--- config.mk ---
export PLATFORM = asap7
export DESIGN_NAME = huffman_encoder_serial
export DESIGN_NICKNAME = d
export VERILOG_FILES = /design/src/rtl/huffman_encoder_serial.sv
export SDC_FILE = /design/constraint.sdc
export NUM_CORES = 1
export LEC_CHECK = 0
export ABC_AREA = 1
export BUFFER_PORTS_ARGS = -buffer_cell BUFx3_ASAP7_75t_R
export CORE_AREA = 1 1 5.7 10.5
export CORNER = TC
export DETAILED_ROUTE_END_ITERATION = 7
export DIE_AREA = 0 0 6.7 11.5
export GPL_ROUTABILITY_DRIVEN = 0
export GPL_TIMING_DRIVEN = 1
export PLACE_DENSITY = 0.76
export SYNTH_ARGS = -nofsm -noshare
export SYNTH_HDL_FRONTEND = slang
export SYNTH_SLANG_ARGS = --single-unit
export TNS_END_PERCENT = 1
--- constraint.sdc ---
# times in ps, capacitances in fF
create_clock -name clk -period 260 [get_ports clk]
set_input_delay 39 -clock clk [delete_from_list [all_inputs] [get_ports clk]]
set_output_delay 39 -clock clk [all_outputs]
set_load 0.5 [all_outputs]
--- src/rtl/huffman_encoder_serial.sv ---
// ----------------------------------------------------------------------------
// huffman_encoder_serial
//   Serial Huffman encoder for the fixed 18-symbol code consumed by
//   huffman_decoder_serial. One symbol (1..18) is taken per sym_valid/sym_ready
//   transfer. Its codeword is then sent MSB-first, one bit per
//   bit_valid/bit_ready transfer, and bit_last marks the final bit.
//
// Ports
//   clk        in   1      rising-edge clock
//   rst        in   1      asynchronous active-high reset
//   sym        in   SYM_W  symbol to encode (0 and 19..63 are illegal)
//   sym_valid  in   1      sym is valid
//   sym_ready  out  1      encoder accepts sym this cycle (combinational)
//   bit_out    out  1      current code bit, registered
//   bit_valid  out  1      bit_out is valid, registered
//   bit_ready  in   1      downstream consumes bit_out this cycle
//   bit_last   out  1      bit_out is the final bit of the codeword, registered
//   sym_err    out  1      one-cycle pulse after an illegal symbol is dropped
//
// Configuration macro
//   HUFF_ENC_BACK2BACK_EN : when defined, a new symbol can be taken on the
//   transfer of the previous codeword's last bit, which gives a gap-free
//   bit stream. When undefined there is one idle cycle between codewords.
// ----------------------------------------------------------------------------
module huffman_encoder_serial #(
   parameter int SYM_W  = 6,
   parameter int CODE_W = 8,
   parameter int CNT_W  = 4
) (
   input  logic             clk,
   input  logic             rst,
   input  logic [SYM_W-1:0] sym,
   input  logic             sym_valid,
   output logic             sym_ready,
   output logic             bit_out,
   output logic             bit_valid,
   input  logic             bit_ready,
   output logic             bit_last,
   output logic             sym_err
);

   typedef enum logic {IDLE, SHIFT} state_t;

   state_t              state;
   logic [CODE_W-1:0]   shreg;
   logic [CNT_W-1:0]    cnt;

   logic [CODE_W-1:0]   lut_code;
   logic [CNT_W-1:0]    lut_len;
   logic                legal;
   logic                accept;
   logic                load;
   logic                bad_sym;
   logic                xfer;
   logic                done;

   // Code table. Codes are stored left-aligned so the first bit to send is
   // always in the MSB. A length of zero marks an illegal symbol.
   always_comb begin
      lut_code = '0;
      lut_len  = '0;
      case (sym)
         SYM_W'(1):  begin lut_len = CNT_W'(2); lut_code = 8'b0000_0000; end
         SYM_W'(2):  begin lut_len = CNT_W'(2); lut_code = 8'b0100_0000; end
         SYM_W'(3):  begin lut_len = CNT_W'(2); lut_code = 8'b1000_0000; end
         SYM_W'(4):  begin lut_len = CNT_W'(3); lut_code = 8'b1100_0000; end
         SYM_W'(5):  begin lut_len = CNT_W'(6); lut_code = 8'b1110_0000; end
         SYM_W'(6):  begin lut_len = CNT_W'(6); lut_code = 8'b1110_0100; end
         SYM_W'(7):  begin lut_len = CNT_W'(6); lut_code = 8'b1110_1000; end
         SYM_W'(8):  begin lut_len = CNT_W'(7); lut_code = 8'b1110_1100; end
         SYM_W'(9):  begin lut_len = CNT_W'(7); lut_code = 8'b1110_1110; end
         SYM_W'(10): begin lut_len = CNT_W'(7); lut_code = 8'b1111_0000; end
         SYM_W'(11): begin lut_len = CNT_W'(7); lut_code = 8'b1111_0010; end
         SYM_W'(12): begin lut_len = CNT_W'(7); lut_code = 8'b1111_0100; end
         SYM_W'(13): begin lut_len = CNT_W'(7); lut_code = 8'b1111_0110; end
         SYM_W'(14): begin lut_len = CNT_W'(7); lut_code = 8'b1111_1000; end
         SYM_W'(15): begin lut_len = CNT_W'(7); lut_code = 8'b1111_1010; end
         SYM_W'(16): begin lut_len = CNT_W'(7); lut_code = 8'b1111_1100; end
         SYM_W'(17): begin lut_len = CNT_W'(8); lut_code = 8'b1111_1110; end
         SYM_W'(18): begin lut_len = CNT_W'(8); lut_code = 8'b1111_1111; end
         default:    begin lut_len = '0;        lut_code = '0;          end
      endcase
   end

   assign legal = (lut_len != '0);

`ifdef HUFF_ENC_BACK2BACK_EN
   // bit_last is only ever high in SHIFT, so this also covers the final-bit
   // handover that keeps the stream free of bubbles.
   assign sym_ready = (state == IDLE) | ((state == SHIFT) & bit_last & bit_ready);
`else
   assign sym_ready = (state == IDLE);
`endif

   assign accept  = sym_valid & sym_ready;
   assign load    = accept & legal;
   assign bad_sym = accept & ~legal;
   assign xfer    = (state == SHIFT) & bit_valid & bit_ready;
   assign done    = xfer & (cnt == CNT_W'(1));

   always_ff @(posedge clk or posedge rst) begin
      if (rst) begin
         state     <= IDLE;
         shreg     <= '0;
         cnt       <= '0;
         bit_out   <= 1'b0;
         bit_valid <= 1'b0;
         bit_last  <= 1'b0;
         sym_err   <= 1'b0;
      end else begin
         sym_err <= bad_sym;
         case (state)
            IDLE: begin
               if (load) begin
                  state     <= SHIFT;
                  shreg     <= lut_code;
                  cnt       <= lut_len;
                  bit_out   <= lut_code[CODE_W-1];
                  bit_valid <= 1'b1;
                  bit_last  <= (lut_len == CNT_W'(1));
               end
            end
            SHIFT: begin
               if (load) begin
                  // New codeword taken on the last-bit transfer: reload
                  // without leaving SHIFT.
                  shreg     <= lut_code;
                  cnt       <= lut_len;
                  bit_out   <= lut_code[CODE_W-1];
                  bit_valid <= 1'b1;
                  bit_last  <= (lut_len == CNT_W'(1));
               end else if (done) begin
                  state     <= IDLE;
                  shreg     <= shreg << 1;
                  cnt       <= '0;
                  bit_out   <= 1'b0;
                  bit_valid <= 1'b0;
                  bit_last  <= 1'b0;
               end else if (xfer) begin
                  shreg     <= shreg << 1;
                  cnt       <= cnt - CNT_W'(1);
                  bit_out   <= shreg[CODE_W-2];
                  bit_last  <= (cnt == CNT_W'(2));
               end
            end
            default: state <= IDLE;
         endcase
      end
   end

endmodule

* Word-level counts from Yosys, hierarchy flattened
Memory sizes are Yosys's and may differ from the RTL's.
Index checks and enable logic that the tools add are counted.
Widths: inputs -> output; s select.
** Cells by class
- Add/subtract/negate cells :: 1
- Equal/unequal tests :: 6
- Multiplexer cells :: 29
- Bitwise gates (word level) :: 8
- Reduce and logical (&&, ||, !) cells :: 3
** Operators with widths (count)
- $mux 7 :: 4
- $mux 4 :: 4
- $mux 1 :: 14
- $pmux 7 s2 :: 1
- $mux 12 :: 1
- $eq 4x1->1 const B :: 2
- $pmux 1 s2 :: 4
- $pmux 4 s2 :: 1
- $and 1x1->1 :: 6
- $eq 4x2->1 const B :: 1
- $ne 4x1->1 const B :: 1
- $reduce_and 2->1 :: 2
- $reduce_bool 4->1 :: 1
- $sub 4x1->4 const B :: 1
- $ne 3x1->1 const B :: 1
- $ne 2x1->1 const B :: 1
- $not 1->1 :: 2
** Word-level totals
- Flip-flop bits (word level) :: 16
- Bits in read-only memories :: 384
- Input port bits :: 10
- Output and inout port bits :: 5
- Logic and storage cells :: 55
- Memories kept :: 1
** Memory list
- (no name shown) :: depth 32, width 12, read ports 1, clocked after Yosys merged registers in 0, wr ports 0, RTL line 62 : case (sym)

* Depth between registers and ports, before layout
Gate-level depths: netlist of run 1.
- Depth in word-level cells :: 6
- Depth in mapped cells :: 9
- Mapped depth without buffers :: 8

* Worst setup path before layout of run 1
Ideal clock, no wire load.
- Path kind :: register to register
- From :: reg state
- To :: reg cnt[2]
- Library setup time :: 8.7 ps
- Arrival :: 261.7 ps
- Data required time :: 251.3 ps
- Setup slack :: -10.4 ps
- Stages on the path, launching flop included :: 9
- Buffers on the path :: 3
- Clock period less this slack :: 270.4 ps
- Path through :: DFFASRHQNx1 -> BUFx6f -> INVx2 -> AND3x1 -> BUFx3 -> INVx2 -> BUFx4 -> NAND3x1 -> NAND2x2
** Between the ends
- Longest elaborated chain between the ends :: 6
- Elaborated cells between the ends (all ways) :: 12
- Those cells by class :: eq/ne: 2; mux: 3; bitwise: 6; reduce/logical: 1
** Ends and longest elaborated chain
- from (decl) :: RTL line 44 : state_t state;
- from (signal assigned) :: RTL line 103 : state <= IDLE;
- from (signal assigned) :: RTL line 115 : state <= SHIFT;
- from (signal assigned) :: RTL line 133 : state <= IDLE;
- $and 1x1->1 (2 in series) :: RTL line 98 : assign xfer = (state == SHIFT) & bit_valid & bit_ready;
- $and 1x1->1 :: RTL line 99 : assign done = xfer & (cnt == CNT_W'(1));
- $mux 4 :: RTL line 132 : end else if (done) begin
- $mux 4 :: RTL line 124 : if (load) begin
- $pmux 4 s2 :: RTL line 112 : case (state)
- to (signal assigned) :: RTL line 117 : cnt <= lut_len;
- to (signal assigned) :: RTL line 128 : cnt <= lut_len;
- to (signal assigned) :: RTL line 141 : cnt <= cnt - CNT_W'(1);
- to (decl) :: RTL line 46 : logic [CNT_W-1:0] cnt;
Parallel ways exist; a longest one is shown, timed or not.
A chain may end at the register's enable or synchronous reset.

* Worst setup path in the final report of run 1
- From :: reg state
- To :: reg shreg[1]
** Between the ends
- Longest elaborated chain between the ends :: 6
- Elaborated cells between the ends (all ways) :: 12
- Those cells by class :: eq/ne: 2; mux: 3; bitwise: 6; reduce/logical: 1
** Ends and longest elaborated chain
- $and 1x1->1 (2 in series) :: RTL line 98
- $and 1x1->1 :: RTL line 99
- $mux 7 :: RTL line 132
- $mux 7 :: RTL line 124
- $pmux 7 s2 :: RTL line 112
- to (signal assigned) :: RTL line 116 : shreg <= lut_code;
- to (signal assigned) :: RTL line 127 : shreg <= lut_code;
- to (signal assigned) :: RTL line 134 : shreg <= shreg << 1;
- to (decl) :: RTL line 45 : logic [CODE_W-1:0] shreg;
Parallel ways exist; a longest one is shown, timed or not.

==> results.md, run 1 <==
* Worst Tran Pin Value at 139 ps
* Final #Nets at around 220
* RSZ-0062 raised after global routing: no
* Cell row count at 34
* Iteration-0 DRC count of the detailed router at 18
* DRT Pass-1 Iters at 2
* M4 wire length at ~15 um
* Cells after Synth at 171
* Multi-input combinational cell area at roughly 14 sq um
* Dpl hpwl at between 300 and 400 um
* Htree depth at 1
* CTS Buffer Depth at 2
* Die width at 6.70 um
* GRT overflow at 0
* CTS Hold Bufs at 0
* Sink Count at 16
* Share of post-route cells with drive strength above 1 at about 27%
* CTS root buffer: BUFx2
* ANT cells at 0
* Yosys cell types at 28
* Critical path arrival at roughly 290 ps
* Setup bufs post-CTS at 0
* Max-slew headroom at 56.6%
* Crit path max-delay family: simple AND/OR/NAND/NOR gates
* Total chip power at 0.432 mW
* Die H at 11.5 um
* Status: complete, no violations
* Drt total wl at about 410 um
* Register area at approximately 6.1 sq um
* Tmin final at 249 ps
* CP max FO at 13
* Setup TNS at 0 ps
* Drc violations at 0
* CP max-delay cell: DFFASRHQNx1
* Final period util at around 96%
* Worst hold path class: in -> async
* WS Path Type: reg -> reg
* Initial Utilization at 53.2%
* CTS buffer count at 3
* Max-cap violation count at 0
* GRT Overall Usage at ~7.3%
* Post-Syn Area at 22.7 sq um
* CP required at roughly 300 ps
* Crit-path cells: INVx3, AND3x1, INVx2, NAND3x1, NAND2x2
* DR vias/cell at 5.39
* Routed wire length per instance at roughly 1.5 um
* IO Pins at 15
* Final Hold Violating Endpoints at 0
* First-pass GRT wire length at 718 um
* Antenna-violating nets left at 0
* TritonCTS clock tree: done
* Seq cells post-synth at 16
* Port-buffer cells at 14
* Routed length on M2 at roughly 120 um
* Core Region at ~43 sq um
* CP Capture Type: flip-flop
* Sequential cell area fraction in the yosys report at around 27%
* Final clock skew at approximately 2.7 ps
* Peak VDD IR at 0.00567 V
* Worst Path Buf+Inv at 2
* Fin. max-slew vios at 0
* Vias at about 1,500
* Worst setup SP type: flip-flop
* Die Area at 77.1 sq um
* Area Growth Syn to Fin at 17.2%
* Max Fclk at about 4 GHz
* Pleak at approximately 18 nW
* Power density cells at approximately 16,000 nW/um^2
* Vias in the first global route at roughly 1,600
* Synth warn at 1
* Post-cts resize count at 0
* Crit-path max cell delay at about 76 ps
* Skew-Pair Late Insertion Delay at between 40 and 50 ps
* Mean Syn Cell Area at 0.133 sq um
* Largest net degree at the start of global routing at 17
* Clock slew at reported path FFs at ~28 ps
* Filler cell count at ~270
* Final setup fails at 0
* M3 wire len at 261 um
==> routing by layer <==
metal  share of wire, %  up-vias  global-route usage [%]
M1                    -      598                       -
M2                   29      816                    13.1
M3                   63       48                    17.7
M4                  3.6       10                    1.07
M5                  3.4        0                    2.72
M6                    0        0                       0
M7                    0        -                       0
==> placed cells by master, fill, tap and decap left out <==
master	count
OAI21x1	23
AOI21x1	9
NAND2x1	23
AO21x1	6
TIEHIx1	16
AND2x2	5
NOR2x2	2
NAND3x1	12
INVx1	23
BUFx3	23
NAND3x2	3
NOR2x1	10
DFFASRHQNx1	16
AOI221x1	1
AND3x1	4
INVx2	2
INVx4	1
AOI22x1	1
OR3x1	2
XOR2x2	3
INVx3	1
BUFx2	3
BUFx6f	2
OA21x2	1
NOR3x1	2
AND4x2	1
NAND2x2	8
OAI22x1	2
==> report_power, final <==
group | switching, mW | leakage, nW | total (mW) | internal (mW)
Sequential | 0.0174 | 2.55 | 0.117 | 0.0996
Combinational | 0.171 | 15.3 | 0.280 | 0.110
Clock | 0.0225 | 0.205 | 0.0345 | 0.0120
Total | 0.211 | 18.0 | 0.432 | 0.221
==> flip-flops by register name, indices dropped and copies added, names as in the netlist <==
register	cells
bit_valid	1
shreg	7
sym_err	1
bit_last	1
bit_out	1
state	1
cnt	4
==> cell usage after synthesis <==
cell          n  area share, %
AND2x2        5            1.9
AND3x1        4            1.5
AND4x2        1           0.51
AO21x1        6            2.3
AOI21x1       9            4.6
AOI221x1      1           0.90
AOI22x1       1           0.64
BUFx12f       1            1.2
BUFx3         2           0.77
BUFx4         1           0.45
BUFx6f        5            3.2
DFFASRHQNx1  16             27
INVx1        23            4.4
INVx2         3           0.77
INVx4         1           0.39
NAND2x1      23            8.9
NAND2x2       8            5.1
NAND3x1      12            8.5
NAND3x2       3            3.9
NOR2x1       10            3.9
NOR2x2        2            1.3
NOR3x1        2            1.4
OA21x2        1           0.45
OAI21x1      23             12
OAI22x1       2            1.3
OR3x1         2           0.77
TIEHIx1       1           0.19
XOR2x2        3            2.1
==> area by class of cell <==
cell class,instances,area share [%]
sequential,16,22.8
tie,16,2.63
inverter,27,4.83
multi-input combinational,118,52.8
clock buffer,3,0.823
tap,68,7.46
timing repair buffer,25,8.67
==> per-stage QoR <==
step / worst slack, ps / instances / cell area (sq um) / utilization [%] / hold WS (ps)
finish: 10.9 / 273 / 26.6 / 62.3 / 21.1
CTS: 10.6 / 273 / 26.6 / 62.3 / 22.2
floorplan: 5.17 / 186 / 23.4 / - / 50.3
global route: 1.55 / 273 / 26.6 / 62.3 / 22.9
global placement: 16.6 / 270 / 26.4 / 61.8 / 58.1
detailed placement: 10.7 / 270 / 26.4 / 61.8 / 58.7
==> worst paths after layout <==
| check | from | end | slack (ps) | cells past startpoint |
|---|---|---|---|---|
| worst max-delay path | state$_DFF_PP0_ | shreg[1]$_DFFE_PP0P_ | 11 | 5 |
| worst min-delay path | rst | bit_out$_DFFE_PP0P_ | 21 | 2 |
| worst max register to register | state$_DFF_PP0_ | shreg[1]$_DFFE_PP0P_ | 11 | 5 |
| worst min register to register | bit_valid$_DFFE_PP0P_ | bit_valid$_DFFE_PP0P_ | 57 | 1 |
| max in group asynchronous | rst | state$_DFF_PP0_ | 211 | 2 |
| min in group clk | sym_valid | sym_err$_DFF_PP0_ | 29 | 3 |
==> cells by family after synthesis <==
logic type | after synthesis | synth area share [%]
compound gates | 43 | 22.1
xor+xnor | 3 | 2.12
buf+inv | 36 | 11.2
flops | 16 | 26.8
other cells | 1 | 0.193
simple gates | 72 | 37.7
(Power assumes the default switching activity.)
==> inputs of run 2 (changes only) <==
--- a/config.mk
+++ b/config.mk
@@ -5,15 +5,14 @@
 export SDC_FILE = /design/constraint.sdc
 export NUM_CORES = 1
 export LEC_CHECK = 0
-export ABC_AREA = 1
 export BUFFER_PORTS_ARGS = -buffer_cell BUFx3_ASAP7_75t_R
-export CORE_AREA = 1 1 5.7 10.5
+export CORE_AREA = 1 1 5.3 9.6
 export CORNER = TC
 export DETAILED_ROUTE_END_ITERATION = 7
-export DIE_AREA = 0 0 6.7 11.5
+export DIE_AREA = 0 0 6.3 10.6
 export GPL_ROUTABILITY_DRIVEN = 0
 export GPL_TIMING_DRIVEN = 1
-export PLACE_DENSITY = 0.76
+export PLACE_DENSITY = 0.74
 export SYNTH_ARGS = -nofsm -noshare
 export SYNTH_HDL_FRONTEND = slang
 export SYNTH_SLANG_ARGS = --single-unit
==> run 2 against run 1 <==
  * Global-route usage fell by 0.48 points
  * Power fell by 8.1%
  * Routed wire length fell by 17%
  * Area after synthesis fell by 21%
  * Combinational power fell by 22%
  * Synthesized cell count fell by 20%
  * Sequential power rose by 25%
  * First-iteration DRC count fell by 89%
  * Count of clock-buffer cells in the layout did not move
  * Sequential cell count did not move
  * Cell area fell by 17%
  * Critical endpoint is now shreg[0]$_DFFE_PP0P_
==> results.md, run 2 <==
* Status: complete, no violations (unchanged)
* ANT cells at 0 (unchanged)
* GRT Overall Usage at 6.82% (was 7.30%)
* Max reg flops at 7 (unchanged)
* CTS root buffer: BUFx2 (unchanged)
* CP max FO at 5 (was 13)
* Peak VDD IR at 0.00493 V (was 0.00567 V)
* Synth warn at 1 (unchanged)
* Biggest regs: shreg (7), cnt (4) (unchanged)
* Top-area cell type share of the netlist area at 34.0% (was 26.8%)
* Filler cell count at 207 (was 266)
* Commonest non-fill, non-tap cell in the layout: BUFx3
* Final clock skew at 3.41 ps (was 2.69 ps)
* Core Region at 35.7 sq um (was 42.6 sq um)
* Routed wire length per instance at 1.45 um (was 1.51 um)
* Die H at 10.6 um (was 11.5 um)
* Post-cts resize count at 0 (unchanged)
* Worst setup SP type: flip-flop (unchanged)
* Post-Syn Area at 17.9 sq um (was 22.7 sq um)
* Pleak at 15.0 nW (was 18.0 nW)
* FFs w/ async S/R, synth at 100% (unchanged)
* Seq cells post-synth at 16 (unchanged)
* Clock slew at reported path FFs at 25 ps (was 28 ps)
* Die Area at 66.8 sq um (was 77.1 sq um)
* Drc violations at 0 (unchanged)
* Port-buffer cells at 14 (unchanged)
* Final setup fails at 0 (unchanged)
* GRT overflow at 0 (unchanged)
* Final #Nets at 187 (was 217)
* Register area at 6.07 sq um (unchanged)
* First-pass GRT wire length at 587 um (was 718 um)
* Largest net degree at the start of global routing at 17 (unchanged)
* Most used DFF post-synth: DFFASRHQNx1 (unchanged)
* Setup bufs post-CTS at 0 (unchanged)
* Multi-input combinational cell area at 10.0 sq um (was 14.0 sq um)
* DRT Pass-1 Iters at 4 (was 2)
* CTS Hold Bufs at 0 (unchanged)
* WS Path Type: reg -> reg (unchanged)
* Max Fclk at 4.11 GHz (was 4.01 GHz)
* Htree depth at 1 (unchanged)
* Yosys cell types at 33 (was 28)
* Cells after Synth at 137 (was 171)
* CP required at 284 ps (was 300 ps)
* Iteration-0 DRC count of the detailed router at 2 (was 18)
* Dpl hpwl at 297 um (was 353 um)
* Commonest cells post-synth: DFFASRHQNx1, INVx1, AO21x1, AOI21x1, OR3x1 (was INVx1, NAND2x1, OAI21x1, DFFASRHQNx1, NAND3x1)
* Vias in the first global route at 1,317 (was 1,565)
* Design area at 22.2 sq um (was 26.6 sq um)
* Worst hold path class: in -> async (unchanged)
* Mean Syn Cell Area at 0.130 sq um (was 0.133 sq um)
* CTS buffer count at 3 (unchanged)
* Drt total wl at 343 um (was 413 um)
* Commonest non-fill, non-tap cells in the layout: BUFx3, INVx1, DFFASRHQNx1, TIEHIx1, AO21x1 (was INVx1, OAI21x1, NAND2x1, BUFx3)
* RSZ-0062 raised after global routing: no (unchanged)
* Pre-CTS setup slack at 2.27 ps (was 10.7 ps)
* Area Growth Syn to Fin at 24.2% (was 17.2%)
* Share of post-route cells with drive strength above 1 at 33.7% (was 26.8%)
* Sink Count at 16 (unchanged)
* CP Capture Type: flip-flop (unchanged)
* CTS Buffer Depth at 2 (unchanged)
* Fin. max-slew vios at 0 (unchanged)
* Max-cap violation count at 0 (unchanged)
* Total chip power at 0.397 mW (was 0.432 mW)
* Cell row count at 31 (was 34)
* Skew-Pair Late Insertion Delay at 42 ps (was 43 ps)
* Largest Register: shreg (unchanged)
* Post-route setup slack at 16.5 ps (was 10.9 ps)
* Cell Area, Placed at 21.8 sq um (was 26.4 sq um)
* Final core utilization at 62.1% (was 62.3%)
* Sequential cell area fraction in the yosys report at 34.0% (was 26.8%)
* Final Hold Violating Endpoints at 0 (unchanged)
* Setup TNS at 0 ps (unchanged)
* IO Pins at 15 (unchanged)
* Final period util at 93.6% (was 95.8%)
* Power density cells at 17,900 nW/um^2 (was 16,300 nW/um^2)
* Antenna-violating nets left at 0 (unchanged)
* Tmin final at 243 ps (was 249 ps)
* DR vias/cell at 5.61 (was 5.39)
* Die width at 6.30 um (was 6.70 um)
* Synth area leaders: DFFASRHQNx1, AO21x1, AOI21x1 (was DFFASRHQNx1, OAI21x1, NAND2x1)
* Area leader, netlist: DFFASRHQNx1 (unchanged)
* Initial Utilization at 50.0% (was 53.2%)
* Worst Tran Pin Value at 129 ps (was 139 ps)
* Max-slew headroom at 59.8% (was 56.6%)
* Critical path arrival at 267 ps (was 289 ps)
* TritonCTS clock tree: done (unchanged)
* Vias at 1,330 (was 1,472)
## run 2: changes by cell type after synthesis, sizes merged, moves of 6 or more
cell / change
OA211: +8
NOR2: -7
AO21: +6
OR3: +7
NAND3: -15
OAI21: -17
INV: -11
NAND2: -24
## run 2: kinds of logic (layout without fill, tap and decap cells)
kind of cell / after synthesis / in the layout / synth area share [%]
buf+inv: 26 / 49 / 9.80
xor+xnor: 2 / 2 / 1.88
compound gates: 45 / 45 / 29.5
other cells: 1 / 16 / 0.245
flops: 16 / 16 / 34.0
simple gates: 47 / 47 / 24.7
## run 2: worst max-delay path: stages, from the launching register on
cell and delay, ps:
DFFASRHQNx1 76, BUFx3 28, NOR2x1 14, NAND2x1 15
OA21x2 27, OR5x1 53, OAI21x1 11
## run 2: per-stage QoR
stage,hold WS (ps),cells
finish,21.0,237
global route,25.7,237
floorplan,50.3,152
CTS,21.6,235
global placement,57.6,232
detailed placement,58.2,232
## run 2: layout make-up
type	instances	area share, %
tap	62	8.15
clock buffer	3	0.986
sequential	16	27.4
inverter	16	3.16
multi-input combinational	94	45.1
tie	16	3.16
timing repair buffer	30	12.1
## run 2: report_power, final
| part | switching [mW] | leakage, nW | internal, mW |
|---|---|---|---|
| Clock | 0.0199 | 0.205 | 0.0120 |
| Combinational | 0.103 | 12.0 | 0.116 |
| Sequential | 0.0298 | 2.80 | 0.116 |
## run 2: final timing paths
check / start / to / slack, ps / depth (start not counted)
worst max-delay path: state$_DFF_PP0_ / shreg[0]$_DFFE_PP0P_ / 17 / 6
worst min-delay path: rst / shreg[1]$_DFFE_PP0P_ / 21 / 2
min in group clk: sym_valid / sym_err$_DFF_PP0_ / 36 / 3
worst max register to register: state$_DFF_PP0_ / shreg[0]$_DFFE_PP0P_ / 17 / 6
worst min register to register: shreg[0]$_DFFE_PP0P_ / shreg[0]$_DFFE_PP0P_ / 58 / 1
max in group asynchronous: rst / bit_last$_DFFE_PP0P_ / 213 / 2
## run 2: layer usage
metal	vias up	track usage, %	wire [um]
M1	546	-	-
M2	717	12.2	109
M5	0	2.87	10
M4	6	1.59	22
M3	61	16.0	200
M7	-	0	0
M6	0	0	0
